[src/rtl/cu_issue.sv]
// Decode-and-issue buffer: decodes RV32IM fields at push, queues them in a FIFO and issues
// in order, stalling for multi-cycle MUL/DIV occupancy. ALU codes: NO_OP=0 ADD=1 SUB=2 SLL=3
// SLT=4 SLTU=5 XOR=6 SRL=7 SRA=8 OR=9 AND=10 EQU=11 NEQ=12 SGE=13 SGEU=14.
module cu_issue #(
  parameter int unsigned DEPTH   = 4,
  parameter int unsigned MUL_LAT = 2,
  parameter int unsigned DIV_LAT = 8
) (
  input  logic                     clk,
  input  logic                     rst,
  input  logic                     in_valid,
  output logic                     in_ready,
  input  logic [6:0]               opcode_i,
  input  logic [2:0]               func3_i,
  input  logic [6:0]               func7_i,
  input  logic                     flush_i,
  output logic                     out_valid,
  input  logic                     out_ready,
  output logic [4:0]               ALUctrl_o,
  output logic                     reg_we_o,
  output logic                     op_b_sel_o,
  output logic                     reg1_RE_o,
  output logic                     reg2_RE_o,
  output logic                     mdu_o,
  output logic [2:0]               mdu_op_o,
  output logic                     illegal_o,
  output logic                     mdu_busy_o,
  output logic [$clog2(DEPTH):0]   count_o
);

  localparam int unsigned PtrW   = $clog2(DEPTH);
  localparam int unsigned CntW   = PtrW + 1;
  localparam int unsigned MaxLat = (DIV_LAT > MUL_LAT) ? DIV_LAT : MUL_LAT;
  localparam int unsigned LatW   = $clog2(MaxLat + 1);

  localparam logic [LatW-1:0] MulCnt = LatW'(MUL_LAT - 1);
  localparam logic [LatW-1:0] DivCnt = LatW'(DIV_LAT - 1);

  localparam logic [4:0] AluNoOp = 5'd0,  AluAdd = 5'd1,  AluSub = 5'd2,  AluSll = 5'd3;
  localparam logic [4:0] AluSlt  = 5'd4,  AluSltu = 5'd5, AluXor = 5'd6,  AluSrl = 5'd7;
  localparam logic [4:0] AluSra  = 5'd8,  AluOr  = 5'd9,  AluAnd = 5'd10, AluEqu = 5'd11;
  localparam logic [4:0] AluNeq  = 5'd12, AluSge = 5'd13, AluSgeu = 5'd14;

  localparam logic [6:0] OpLui = 7'b0110111, OpAuipc = 7'b0010111, OpJal = 7'b1101111;
  localparam logic [6:0] OpJalr = 7'b1100111, OpBranch = 7'b1100011, OpLoad = 7'b0000011;
  localparam logic [6:0] OpStore = 7'b0100011, OpImm = 7'b0010011, OpReg = 7'b0110011;

  typedef struct packed {
    logic [4:0] alu;
    logic       we;
    logic       bsel;
    logic       r1;
    logic       r2;
    logic       mdu;
    logic [2:0] mop;
    logic       ill;
  } entry_t;

  typedef enum logic {StIssue, StMduBusy} state_e;

  function automatic logic [4:0] alu_f3(input logic [2:0] f3, input logic alt);
    case (f3)
      3'b000:  return alt ? AluSub : AluAdd;
      3'b001:  return AluSll;
      3'b010:  return AluSlt;
      3'b011:  return AluSltu;
      3'b100:  return AluXor;
      3'b101:  return alt ? AluSra : AluSrl;
      3'b110:  return AluOr;
      default: return AluAnd;
    endcase
  endfunction

  entry_t dec;
  entry_t head;
  entry_t mem [DEPTH];

  logic [PtrW-1:0] wr_q, rd_q;
  logic [CntW-1:0] count_q;
  logic [LatW-1:0] cnt_q, cnt_d, lat_cnt;
  state_e          state_q, state_d;
  logic            push, pop;

  always_comb begin
    dec = '0;
    unique case (opcode_i)
      OpLui, OpAuipc, OpJal: begin
        dec.alu = AluAdd; dec.we = 1'b1; dec.bsel = 1'b1;
      end
      OpJalr: begin
        dec.alu = AluAdd; dec.we = 1'b1; dec.bsel = 1'b1; dec.r1 = 1'b1;
        dec.ill = (func3_i != 3'b000);
      end
      OpLoad: begin
        dec.alu = AluAdd; dec.we = 1'b1; dec.bsel = 1'b1; dec.r1 = 1'b1;
        dec.ill = (func3_i == 3'b011) || (func3_i[2:1] == 2'b11);
      end
      OpStore: begin
        dec.alu = AluAdd; dec.bsel = 1'b1; dec.r1 = 1'b1; dec.r2 = 1'b1;
        dec.ill = (func3_i[2] || func3_i == 3'b011);
      end
      OpBranch: begin
        dec.bsel = 1'b1; dec.r1 = 1'b1; dec.r2 = 1'b1;
        case (func3_i)
          3'b000:  dec.alu = AluEqu;
          3'b001:  dec.alu = AluNeq;
          3'b100:  dec.alu = AluSlt;
          3'b101:  dec.alu = AluSge;
          3'b110:  dec.alu = AluSltu;
          3'b111:  dec.alu = AluSgeu;
          default: dec.ill = 1'b1;
        endcase
      end
      OpImm: begin
        dec.we = 1'b1; dec.bsel = 1'b1; dec.r1 = 1'b1;
        // Only the shift-immediates carry func7; SUB has no immediate form.
        dec.alu = alu_f3(func3_i, func3_i == 3'b101 && func7_i[5]);
        if (func3_i == 3'b001) dec.ill = (func7_i != 7'b0000000);
        if (func3_i == 3'b101) dec.ill = (func7_i != 7'b0000000) && (func7_i != 7'b0100000);
      end
      OpReg: begin
        dec.we = 1'b1; dec.r1 = 1'b1; dec.r2 = 1'b1;
        if (func7_i == 7'b0000001) begin
          dec.mdu = 1'b1; dec.mop = func3_i; dec.alu = AluNoOp;
        end else if (func7_i == 7'b0000000) begin
          dec.alu = alu_f3(func3_i, 1'b0);
        end else if (func7_i == 7'b0100000 && (func3_i == 3'b000 || func3_i == 3'b101)) begin
          dec.alu = alu_f3(func3_i, 1'b1);
        end else begin
          dec.ill = 1'b1;
        end
      end
      default: dec.ill = 1'b1;
    endcase
    if (dec.ill) begin
      dec     = '0;
      dec.ill = 1'b1;
    end
  end

  assign in_ready = (count_q < CntW'(DEPTH));
  assign push     = in_valid && in_ready && !flush_i;
  assign pop      = out_valid && out_ready;

  always_ff @(posedge clk or posedge rst) begin
    if (rst) begin
      wr_q    <= '0;
      rd_q    <= '0;
      count_q <= '0;
    end else if (flush_i) begin
      wr_q    <= '0;
      rd_q    <= '0;
      count_q <= '0;
    end else begin
      if (push) wr_q <= wr_q + PtrW'(1);
      if (pop)  rd_q <= rd_q + PtrW'(1);
      if (push && !pop)      count_q <= count_q + CntW'(1);
      else if (!push && pop) count_q <= count_q - CntW'(1);
    end
  end

  always_ff @(posedge clk) begin
    if (push) mem[wr_q] <= dec;
  end

  assign head    = (count_q != '0) ? mem[rd_q] : '0;
  assign lat_cnt = head.mop[2] ? DivCnt : MulCnt;

  always_ff @(posedge clk or posedge rst) begin
    if (rst) begin
      state_q <= StIssue;
      cnt_q   <= '0;
    end else begin
      state_q <= state_d;
      cnt_q   <= cnt_d;
    end
  end

  always_comb begin
    state_d = state_q;
    cnt_d   = cnt_q;
    unique case (state_q)
      StIssue: begin
        // Single-cycle MDU ops (LAT=1 -> lat_cnt=0) never leave ISSUE.
        if (pop && head.mdu && lat_cnt != '0) begin
          state_d = StMduBusy;
          cnt_d   = lat_cnt;
        end
      end
      StMduBusy: begin
        if (cnt_q <= LatW'(1)) begin
          state_d = StIssue;
          cnt_d   = '0;
        end else begin
          cnt_d = cnt_q - LatW'(1);
        end
      end
      default: state_d = StIssue;
    endcase
  end

  always_comb begin
    out_valid  = (state_q == StIssue) && (count_q != '0);
    mdu_busy_o = (state_q == StMduBusy);
  end

  assign count_o    = count_q;
  assign ALUctrl_o  = head.alu;
  assign reg_we_o   = head.we;
  assign op_b_sel_o = head.bsel;
  assign reg1_RE_o  = head.r1;
  assign reg2_RE_o  = head.r2;
  assign mdu_o      = head.mdu;
  assign mdu_op_o   = head.mop;
  assign illegal_o  = head.ill;

endmodule

[config.mk]
export PLATFORM = asap7
export DESIGN_NAME = cu_issue
export DESIGN_NICKNAME = d
export VERILOG_FILES = /design/src/rtl/cu_issue.sv
export SDC_FILE = /design/constraint.sdc
export NUM_CORES = 1
export LEC_CHECK = 0
export ABC_AREA = 0
export BUFFER_PORTS_ARGS = -buffer_cell BUFx4_ASAP7_75t_R
export CAP_MARGIN = 20
export CORE_AREA = 1 1 16.3 16.5
export CORNER = TC
export CTS_CLUSTER_SIZE = 24
export DETAILED_ROUTE_END_ITERATION = 10
export DIE_AREA = 0 0 17.3 17.5
export PLACE_DENSITY = 0.51
export SYNTH_ARGS = -nofsm -noshare
export SYNTH_HDL_FRONTEND = slang
export SYNTH_SLANG_ARGS = --single-unit
[constraint.sdc]
# times in ps, capacitances in fF
create_clock -name clk -period 350 [get_ports clk]
set_clock_uncertainty 10 [all_clocks]
set_input_delay 52.5 -clock clk [delete_from_list [all_inputs] [get_ports clk]]
set_output_delay 52.5 -clock clk [all_outputs]
set_load 0.5 [all_outputs]
# [Word-level counts from Yosys, hierarchy flattened]
# Memories as Yosys holds them, arrays and structs flattened.
# Cells that the tools add are included.
[op_classes] n_addsub=5 order_cmp=2 eq_ne=21 mux=41 bitwise_logic=1 n_reduce_logical=33
[ops] op="$pmux W4 S7" count=3
[ops] op="$eq A7 B6 Y1 const B" count=4
[ops] op="$mux W14" count=2
[ops] op="$mux W4" count=6
[ops] op="$pmux W4 S6" count=1
[ops] op="$eq A7 B7 Y1 const B" count=3
[ops] op="$pmux W5 S4" count=1
[ops] op="$reduce_or A6 Y1" count=3
[ops] op="$eq A7 B5 Y1 const B" count=2
[ops] op="$mux W1" count=14
[ops] op="$eq A3 B3 Y1 const B" count=4
[ops] op="$mux W3" count=4
[ops] op="$logic_and A1 B1 Y1" count=11
[ops] op="$mux W2" count=5
[ops] op="$mux W5" count=2
[ops] op="$reduce_bool A3 Y1" count=3
[ops] op="$pmux W4 S2" count=1
[ops] op="$reduce_or A8 Y1" count=1
[ops] op="$eq A7 B1 Y1 const B" count=1
[ops] op="$eq A7 B2 Y1 const B" count=1
[ops] op="$logic_not A7 Y1" count=1
[ops] op="$ne A7 B6 Y1 const B" count=1
[ops] op="$pmux W1 S7" count=1
[ops] op="$reduce_bool A7 Y1" count=1
[ops] op="other kinds (19)" count=27
[word_totals] register_bits=12 mem_bits_rw=56 input_bits=22 out_inout_bits=20 word_cells=109 memories=1
[memory_table] name="mem" words=4 width=14 read_ports=1 rd_clocked_by_memory_dff=0 write_ports=1 line_no="76" source="entry_t mem [DEPTH];"

# [Longest topological paths before layout]
# Gate-level depths: netlist of the first run.
[depth] word_depth=8 depth_mapped=8 depth_no_buf=8

# [Worst setup path before layout of the first run]
# OpenSTA, ideal clock, no wires.
[synth_path] path_kind="register to register" from="reg count_q[0] (netlist: count_o[0])" to="reg count_q[2] (netlist: count_o[2])" setup_time_ps=18.8 arrival_time_ps=282.2 required_ps=321.2 slack_ps=39.0 stages_incl_launch_ff=9 synth_period_minus_slack_ps=311.0 path_cell_list="DFFASRHQNx1 > NAND3x1 > AND2x2 > NAND2x1 > AND2x2 > FAx1 > OR4x1 > NAND2x1 > OA21x2"
[synth_via] elab_chain_len=7 elab_cells_between_ends=16 classes_between="add/sub (2); order compare (1); mux (3); reduce/logical (10)"
[synth_rtl] element="from (decl)" line_no="79" source="logic [CntW-1:0] count_q;"
[synth_rtl] element="from (signal assigned)" line_no="157" source="if (push && !pop) count_q <= count_q + CntW'(1);"
[synth_rtl] element="from (signal assigned)" line_no="158" source="else if (!push && pop) count_q <= count_q - CntW'(1);"
[synth_rtl] element="$reduce_bool A3 Y1 (*)" line_no="203" source="out_valid = (state_q == StIssue) && (count_q != '0);"
[synth_rtl] element="$logic_and A1 B1 Y1 (*)" line_no="203"
[synth_rtl] element="named net out_valid" line_no="17" source="output logic out_valid,"
[synth_rtl] element="$logic_and A1 B1 Y1 (*)" line_no="143" source="assign pop = out_valid && out_ready;"
[synth_rtl] element="$logic_not A1 Y1" line_no="157"
[synth_rtl] element="$logic_and A1 B1 Y1" line_no="157"
[synth_rtl] element="$mux W3" line_no="157"
[synth_rtl] element="$mux W3" line_no="150" source="end else if (flush_i) begin"
# Mark *: on every way through the listed nets, which the timed path passes. The rest lies on a longest branch. The select of a mux whose other input is x is not followed.
# A chain may end at the register's enable or synchronous reset.

# [Worst setup path in the final report of the first run]
[layout_path] from="reg rd_q[0]" to="out mdu_op_o[2]"
[layout_via] elab_chain_len=2
[layout_rtl] element="from (decl)" line_no="78" source="logic [PtrW-1:0] wr_q, rd_q;"
[layout_rtl] element="from (signal assigned)" line_no="156" source="if (pop) rd_q <= rd_q + PtrW'(1);"
[layout_rtl] element="$mem_v2 Z4 W14"
[layout_rtl] element="$mux W14" line_no="166" source="assign head = (count_q != '0) ? mem[rd_q] : '0;"
[layout_rtl] element="to (decl)" line_no="25" source="output logic [2:0] mdu_op_o,"
# Every way passes these cells.

==> results of run 1 <==
==> cells in the final DEF, fill, tap and decap left out, types with 3 or more instances in the layout <==
cell type,instances
AO21x1,52
DFFHQNx1,52
INVx1,49
BUFx4,49
NOR2x1,43
NAND2x1,35
OA211x2,35
AND2x2,24
AND3x1,23
OA21x2,20
BUFx3,19
DFFASRHQNx1,12
TIEHIx1,12
OR2x2,7
AOI21x1,7
OR3x1,6
XNOR2x2,5
AND4x1,5
AO21x2,5
OAI21x1,4
OR4x1,4
NAND3x1,3
OR5x1,3
AO22x2,3
INVx3,3
BUFx10,3
==> routing by layer <==
layer | part of all wire | wire [um]
M2 | 0.42 | 494
M3 | 0.49 | 573
M4 | 0.058 | 67
M7 | 0 | 0
M6 | 0 | 0
M5 | 0.025 | 29
==> power by group through the flow <==
stage / clock network, mW / logic (mW) / registers (mW)
after global routing: 0.169 / 0.381 / 0.333
after CTS: 0.162 / 0.354 / 0.329
after floorplan: 0 / 0.263 / 0.335
after global placement: 0 / 0.348 / 0.337
after detailed placement: 0 / 0.351 / 0.337
final: 0.159 / 0.360 / 0.329
==> worst max-delay path: stages (launching register included) <==
cell         delay (ps)
DFFASRHQNx1          70
BUFx10               37
NAND2x2              10
OA211x2              35
AO21x1               27
AND2x2               21
BUFx4                25
==> worst paths after layout <==
| check | end | start | depth (start not counted) |
|---|---|---|---|
| min reg2reg | mem[2][0] | mem[2][0] | 1 |
| max in group asynchronous | wr_q[0] | rst | 2 |
| max | mdu_op_o[2] | rd_q[0] | 6 |
| max reg2reg | count_o[2] | count_o[2] | 8 |
| min | cnt_q[1] | rst | 2 |
| min in group clk | rd_q[1] | flush_i | 3 |
==> what timing repair did <==
item | 4_1_cts | 5_1_grt
setup buffers | 0 | 1
pin swaps | 0 | 0
gates resized for setup | 4 | 3
hold endpoints to repair | 2 | 0
setup endpoints to repair | 1 | 6
cloned | 0 | 1
hold buffers | 1 | 0
==> synthesized netlist by cell type (2+ instances only) <==
library cell | count | area [um^2]
AND2x2 | 24 | 2.10
AND3x1 | 23 | 2.01
AND3x2 | 2 | 0.204
AND4x1 | 5 | 0.510
AND4x2 | 2 | 0.233
AO21x1 | 52 | 4.55
AO21x2 | 5 | 0.510
AO22x2 | 3 | 0.437
AOI211x1 | 2 | 0.350
AOI21x1 | 7 | 0.816
BUFx2 | 23 | 1.68
BUFx3 | 3 | 0.262
DFFASRHQNx1 | 12 | 4.55
DFFHQNx1 | 52 | 15.2
INVx1 | 50 | 2.19
NAND2x1 | 36 | 3.15
NAND3x1 | 3 | 0.481
NOR2x1 | 43 | 3.76
NOR3x1 | 2 | 0.321
OA211x2 | 35 | 4.08
OA21x2 | 20 | 2.04
OAI21x1 | 4 | 0.467
OAI22x1 | 2 | 0.292
OR2x2 | 7 | 0.612
OR3x1 | 6 | 0.525
OR4x1 | 4 | 0.408
OR5x1 | 3 | 0.350
XNOR2x2 | 5 | 0.802
XOR2x2 | 2 | 0.321
==> sequential cells by signal, indices dropped and copies added, names as in the netlist <==
name,flops
mdu_busy_o,1
wr_q,2
rd_q,2
mem,52
cnt_q,4
count_o,3
==> cell type report <==
type                       count  area [um^2]
fill                        1069          170
multi-input combinational    304         30.7
sequential                    64         19.7
timing repair buffer          64         6.58
tap                          114         3.32
inverter                      51         2.26
clock buffer                  12         1.40
tie                           13        0.569
clock inverter                 4        0.321
==> kinds of logic after synthesis <==
logic type / synth area share
compound gates: 0.257
other cells: 0.00160
buf+inv: 0.0791
xor+xnor: 0.0205
flops: 0.360
fa+ha+maj: 0.00613
simple gates: 0.275
==> through the flow <==
stage	worst slack, ps	area [um^2]
2_1_floorplan	39.0	55.2
3_3_place_gp	16.5	62.5
3_5_place_dp	13.0	62.5
4_1_cts	-7.88	64.5
5_1_grt	-14.1	64.8
6_report	-2.43	64.8
==> qor.txt, run 1 <==
CTS sink count - 64
Port buffer count - 40
GR Layer Usage M4 - 0.0104
Die area - 303 um^2
Final HPWL DP - 855 um
Clock-pin slew on the worst setup and hold paths - 24 ps
Core Box Area - 234 um^2
P per Cell Area - 13100 mW/mm^2
Wire per inst - 1.86 um
Seq/Total Area, Yosys - 0.360
Pin count of the biggest net entering global routing - 41
Achievable Freq - 2840 MHz
Seq pwr share - 0.388
Grt M2 use - 0.105
ANT nets after route - 0
Pint - 0.565 mW
Vias in the first global route - 3719
Syn. warnings - 1
Ys async rst share - 0.188
Hold Path Class - in -> async
Via Count - 3981
Register bit total from synthesis - 64
CTS buffer count - 9
Clock root cell - BUFx4
GRT overflow - 0
# IOs - 42
# rows - 57
Critical path data required time - 288 ps
Die Height - 17.5 um
Clock Path Buffers - 2
CP Launch Type - register
Setup slack, reg-to-reg - 39 ps
Status - complete, but fails checks
Vias per cell - 6.36
Clk Latency, worst-skew pair - 62 ps
Post-Place Cells - 607
Net Sw Power - 0.282 mW
Worst Tran Pin Value - 107 ps
Global Route M3 Usage - 0.0973
All-Layer GR Usage - 0.0471
Share of layout cells above drive strength 1 - 0.375
Clk pwr share - 0.187
CTS tree - built
Min setup slack post-route - -2.43 ps
Final Cycle Share - 1.01
Mapped Cells - 448
Combinational fraction of design power - 0.424
Post-synthesis cell type count - 40
Die width - 17.3 um
Fin cells - 626
# diodes - 0
Sw Ratio - 0.333
Hold slack - 8.30 ps
Drt drc - 0
Min Tclk post-route - 352 ps
Worst Path Max Fanout - 20
VDD IR max - 0.00259 V
Hold violation count in the final report - 0
Failing checks - setup timing
Total power draw - 0.847 mW
Synth Flop Type - DFFHQNx1
Final WL - 1.17 mm
Post-route setup TNS - -2.43 ps
Initial DRC count - 65
Final setup fails - 1
H-tree lvl count - 3
Busiest grt layer - M2
Layout area overhead - 18.4%
Avg Inst Size Synth - 0.122 um^2
Setup crit end kind - primary output
Critical path class - reg -> out
Global-route wire length before repair - 1.83 mm
Max Transition Viols Final - 0
Static Leakage - 59.7 nW
Max_slew headroom - 0.665
Arrival time worst endpoint - 290 ps
Cell Area, Synth - 54.7 um^2
GP Congestion - 0.540
Final #Nets - 530
Core Util, Final - 0.277
Max-cap violations - 0
Unrepaired setup endpoints after global routing - true
Initial core utilization - 0.234
Initial DRT Pass Iterations - 4
No activity file was read; power rests on OpenSTA's default activity.
==> run 2, diff against run 1 <==
--- a/config.mk
+++ b/config.mk
@@ -5,14 +5,14 @@
 export SDC_FILE = /design/constraint.sdc
 export NUM_CORES = 1
 export LEC_CHECK = 0
-export ABC_AREA = 0
+export ABC_AREA = 1
 export BUFFER_PORTS_ARGS = -buffer_cell BUFx4_ASAP7_75t_R
 export CAP_MARGIN = 20
-export CORE_AREA = 1 1 16.3 16.5
+export CORE_AREA = 1 1 16.7 16.9
 export CORNER = TC
 export CTS_CLUSTER_SIZE = 24
 export DETAILED_ROUTE_END_ITERATION = 10
-export DIE_AREA = 0 0 17.3 17.5
+export DIE_AREA = 0 0 17.7 17.9
 export PLACE_DENSITY = 0.51
 export SYNTH_ARGS = -nofsm -noshare
 export SYNTH_HDL_FRONTEND = slang
==> qor.txt, run 2 <==
Status - completed
Max reg flops - 52
Setup crit start - rd_q[1]
Clock-pin slew on the worst setup and hold paths - 22 ps
Top cell by count, worst path - AO21x1
Die width - 17.7 um
Static Leakage - 58.1 nW
Unrepaired setup endpoints after global routing - true
Max Transition Viols Final - 0
XOR/XNOR Fraction of Synth Area - 0.00276
Hold violation count in the final report - 0
Critical path data required time - 288 ps
Adder-cell area share of the yosys netlist - 0.00351
Hold Path Class - in -> async
Max-cap violations - 0
Top delay family on crit path - flip-flops
Cts hold-fix bufs - 0
Clk Latency, worst-skew pair - 63 ps
Reg-to-Reg Start - count_o[0]
H-tree lvl count - 3
Crit path buffers/inverters - 2
Worst Path Max Fanout - 15
CP max-delay cell - DFFASRHQNx1
Register bit total from synthesis - 64
Core Box Area - 245 um^2
Worst Tran Pin Value - 108 ps
Fin cells - 652
Initial DRT Pass Iterations - 3
Compound-Gate Fraction of Synth Area - 0.269
Post-synthesis cell type count - 31
Most frequent cells in the layout - AOI21x1, AO21x1, AND2x2
Initial core utilization - 0.237
Final HPWL DP - 884 um
Ys async rst share - 0.188
Simple-gate portion of the synthesized area - 0.316
CTS tree - built
Post-Place Cell Area - 65.4 um^2
Final #Nets - 554
Mapped Cells - 476
Crit-path cells - BUFx3 -> AO21x1 -> AO21x1 -> AND2x2 -> NOR2x1 -> BUFx4
Largest family of logic cells by synthesized area - simple AND/OR/NAND/NOR gates
Top post-synthesis cells by area - DFFHQNx1, AOI21x1, AO21x1
Die area - 317 um^2
Final setup fails - 0
All-Layer GR Usage - 0.0495
Global-route wire length before repair - 2.00 mm
Clock root cell - BUFx4
Syn. warnings - 1
Arrival time worst endpoint - 286 ps
Drt drc - 0
CP Launch Type - register
Avg Inst Size Synth - 0.122 um^2
Synth Flop Type - DFFHQNx1
Share of layout cells above drive strength 1 - 0.302
Vias per cell - 6.16
Total power draw - 1.19 mW
# diodes - 0
# IOs - 42
Final Cycle Share - 0.996
Min Tclk post-route - 348 ps
Most common library cells after synthesis - AO21x1, AOI21x1, AND2x2, DFFHQNx1, NOR2x1
Setup crit end kind - primary output
CP max stage delay - 72 ps
Vias in the first global route - 3918
VDD IR max - 0.00658 V
Design Area, Final - 68.6 um^2
Initial DRC count - 57
Pin count of the biggest net entering global routing - 29
Via Count - 4018
Die Height - 17.9 um
GRT overflow - 0
Clock Path Buffers - 2
CTS buffer count - 9
Wire per inst - 1.92 um
Core Util, Final - 0.280
Port buffer count - 40
Critical path class - reg -> out
CTS sink count - 64
Top cell type's share of synthesized area - 0.261
# rows - 58
Max_slew headroom - 0.661
Post-Place Cells - 632
ANT nets after route - 0
Final WL - 1.25 mm
P per Cell Area - 17400 mW/mm^2
Seq/Total Area, Yosys - 0.339
GP Congestion - 0.520
Cell Area, Synth - 58.1 um^2
Top reg by flops - mem
Post-synth top area cell - DFFHQNx1
Achievable Freq - 2870 MHz
Layout area overhead - 18.0%
[run 2: path summary, 6_finish.rpt]
path | end | slack, ps | cells past startpoint
hold / removal | cnt_q[2] | 10 | 2
max in group asynchronous | cnt_q[1] | 297 | 2
setup / recovery | mdu_op_o[2] | 2 | 6
min in group clk | rd_q[0] | 20 | 3
hold reg to reg | mem[3][5] | 55 | 2
setup reg to reg | count_o[2] | 41 | 8
[run 2: cell type report]
type	count	area, um^2
Inverter	43	2.07
Clock inverter	2	0.146
Clock buffer	14	2.19
Sequential cell	64	19.7
Multi-Input combinational cell	342	34.4
Tap cell	116	3.38
Timing Repair Buffer	58	6.09
Fill cell	1095	177
Tie cell	13	0.569
[run 2: report_power, final]
part	leakage, nW	internal (mW)	switching [mW]
combinational	41.4	0.300	0.254
sequential	13.6	0.377	0.0523
clock	3.17	0.125	0.0832
[run 2: per-stage QoR]
| step | hold slack [ps] | TNS [ps] | setup WS, ps |
|---|---|---|---|
| global route | 8.28 | -9.04 | -9.04 |
| global placement | 54.7 | 0 | 16.5 |
| floorplan | 46.1 | 0 | 42.7 |
| CTS | 7.69 | -1.19 | -1.19 |
| finish | 9.57 | 0 | 1.53 |
| detailed placement | 55.2 | 0 | 15.2 |
[run 2: logic make-up after synthesis]
family          count (synthesis)
compound gates                151
xor+xnor                        1
fa+ha+maj                       1
buf+inv                        68
flops                          64
other cells                     2
simple gates                  189
[run 2: repair_timing]
item,4_1_cts,5_1_grt
resized for setup,8,4
setup buffers,0,3
pin swaps,0,0
cloned,1,0
setup endpoints to repair,8,8
[run 2: metal layers]
layer / track usage / up-vias / wire length, um
M7: 0 / - / 0
M4: 0.0169 / 22 / 75
M6: 0 / 0 / 0
M1: - / 1635 / -
M3: 0.103 / 133 / 636
M5: 0.00942 / 0 / 18
M2: 0.111 / 2228 / 522
==> run 3, diff against run 2 <==
--- a/config.mk
+++ b/config.mk
@@ -14,6 +14,7 @@
 export DETAILED_ROUTE_END_ITERATION = 10
 export DIE_AREA = 0 0 17.7 17.9
 export PLACE_DENSITY = 0.51
+export SKIP_LAST_GASP = 1
 export SYNTH_ARGS = -nofsm -noshare
 export SYNTH_HDL_FRONTEND = slang
 export SYNTH_SLANG_ARGS = --single-unit
==> constraint.sdc (replaced) <==
# times in ps, capacitances in fF
create_clock -name clk -period 334 [get_ports clk]
set_clock_uncertainty 10 [all_clocks]
set_input_delay 50.1 -clock clk [delete_from_list [all_inputs] [get_ports clk]]
set_output_delay 50.1 -clock clk [all_outputs]
set_load 0.5 [all_outputs]
==> qor.txt, run 3 (synthesis results as in run 2) <==
Status - complete, but fails checks
Failing checks - setup timing
Final Cycle Share - 1.03
Final WL - 1.27 mm
Core Box Area - 245 um^2
All-Layer GR Usage - 0.0504
GP Congestion - 0.524
Crit-path cells - BUFx10 -> AO21x1 -> AO21x1 -> AND2x2 -> NOR2x1 -> BUFx4
Port buffer count - 40
Critical path data required time - 274 ps
M3 Wirelength - 640 um
Fin cells - 664
P per Cell Area - 17800 mW/mm^2
# IOs - 42
Cts hold-fix bufs - 0
Hold violation count in the final report - 0
Setup crit end kind - primary output
Max Transition Viols Final - 0
Final HPWL DP - 895 um
Pin count of the biggest net entering global routing - 29
Hold slack - 5.40 ps
CP max stage delay - 71 ps
Total power draw - 1.24 mW
Clock Path Buffers - 2
CP max-delay cell - DFFASRHQNx1
Crit path depth - 6
Via Count - 4118
# diodes - 0
CTS buffer count - 9
Reg-to-Reg Start - mdu_busy_o
Design Area, Final - 69.8 um^2
Wire per inst - 1.92 um
CTS tree - built
Worst Path Max Fanout - 28
Seq pwr share - 0.360
# rows - 58
Unrepaired setup endpoints after global routing - true
Vias per cell - 6.20
Share of layout cells above drive strength 1 - 0.318
Critical path class - reg -> out
Core Util, Final - 0.285
CTS sink count - 64
Achievable Freq - 2910 MHz
Net Sw Power - 0.409 mW
Global-route wire length before repair - 2.04 mm
ANT nets after route - 0
WL M2 - 525 um
Initial core utilization - 0.237
Setup crit start - rd_q[0]
Max-cap violations - 0
Final setup fails - 1
Die Height - 17.9 um
Hold Path Class - in -> async
Clock root cell - BUFx4
Vias in the first global route - 3921
Initial DRT Pass Iterations - 3
Initial DRC count - 26
Sw Ratio - 0.329
Clk Latency, worst-skew pair - 62 ps
Worst Tran Pin Value - 107 ps
VDD IR max - 0.00506 V
Final #Nets - 568
Top delay family on crit path - flip-flops
Combinational fraction of design power - 0.486
Layout area overhead - 20.1%
Static Leakage - 60.8 nW
Max_slew headroom - 0.666
Post-Place Cells - 641
Top reg by flops - mem
Pint - 0.835 mW
Min Tclk post-route - 344 ps
Min setup slack post-route - -9.77 ps
FF-to-FF path depth - 8
Max reg flops - 52
Die area - 317 um^2
Most frequent cells in the layout - AOI21x1, AO21x1, AND2x2
Clk pwr share - 0.154
Drt drc - 0
Top cell by count, worst path - AO21x1
CP Launch Type - register
Crit path buffers/inverters - 2
Post-Place Cell Area - 66.4 um^2
H-tree lvl count - 3
Clock-pin slew on the worst setup and hold paths - 22 ps
M4 wire length - 93 um
Die width - 17.7 um
GRT overflow - 0
Arrival time worst endpoint - 284 ps
run 3: cell count changes in the layout (fill, tap and decap cells not counted):
cell,delta
BUFx4f,+6
BUFx6f,+5
BUFx5,+1
BUFx2,-1
INVx2,+1
BUFx3,+9
BUFx10,+1
BUFx4,-7
BUFx24,-1
INVx3,-2
run 3: worst paths after layout:
check	to	slack, ps
min in group clk	rd_q[1]	15
hold / removal	mdu_busy_o	5
setup / recovery	mdu_op_o[2]	-10
max in group asynchronous	wr_q[1]	283
setup reg to reg	count_o[2]	36
hold reg to reg	mem[0][12]	55
run 3: layout make-up:
class                           instances  area (um^2)
Inverter                               43         2.06
Sequential cell                        64         19.7
Tie cell                               13        0.569
Multi-Input combinational cell        342         34.4
Tap cell                              116         3.38
Clock buffer                           13         1.88
Timing Repair Buffer                   72         7.71
Fill cell                            1088          175
Clock inverter                          1       0.0729
run 3: routing by layer:
| layer | GRT usage | part of all wire |
|---|---|---|
| M7 | 0 | 0 |
| M6 | 0 | 0 |
| M5 | 0.00840 | 0.011 |
| M4 | 0.0177 | 0.073 |
| M3 | 0.103 | 0.50 |
| M2 | 0.116 | 0.41 |
run 3: timing repair:
action / 4_1_cts / 5_1_grt
cloned: 1 / 1
setup buffers: 3 / 4
gates resized for setup: 9 / 14
pin swaps: 0 / 12
endpoints found under the setup margin: 13 / 13
run 3: power groups by stage:
| stage | Combinational, mW | Clock [mW] | Sequential (mW) |
|---|---|---|---|
| after floorplan | 0.428 | 0 | 0.454 |
| after global placement | 0.567 | 0 | 0.457 |
| after detailed placement | 0.572 | 0 | 0.459 |
| after CTS | 0.591 | 0.194 | 0.448 |
| after global routing | 0.641 | 0.200 | 0.454 |
| final | 0.604 | 0.192 | 0.448 |
run 3: stage by stage:
| stage | setup TNS (ps) | setup slack (ps) |
|---|---|---|
| 2_1_floorplan | 0 | 26.7 |
| 3_3_place_gp | 0 | 15.3 |
| 3_5_place_dp | 0 | 9.58 |
| 4_1_cts | -10.1 | -10.1 |
| 5_1_grt | -67.9 | -21.4 |
| 6_report | -9.77 | -9.77 |
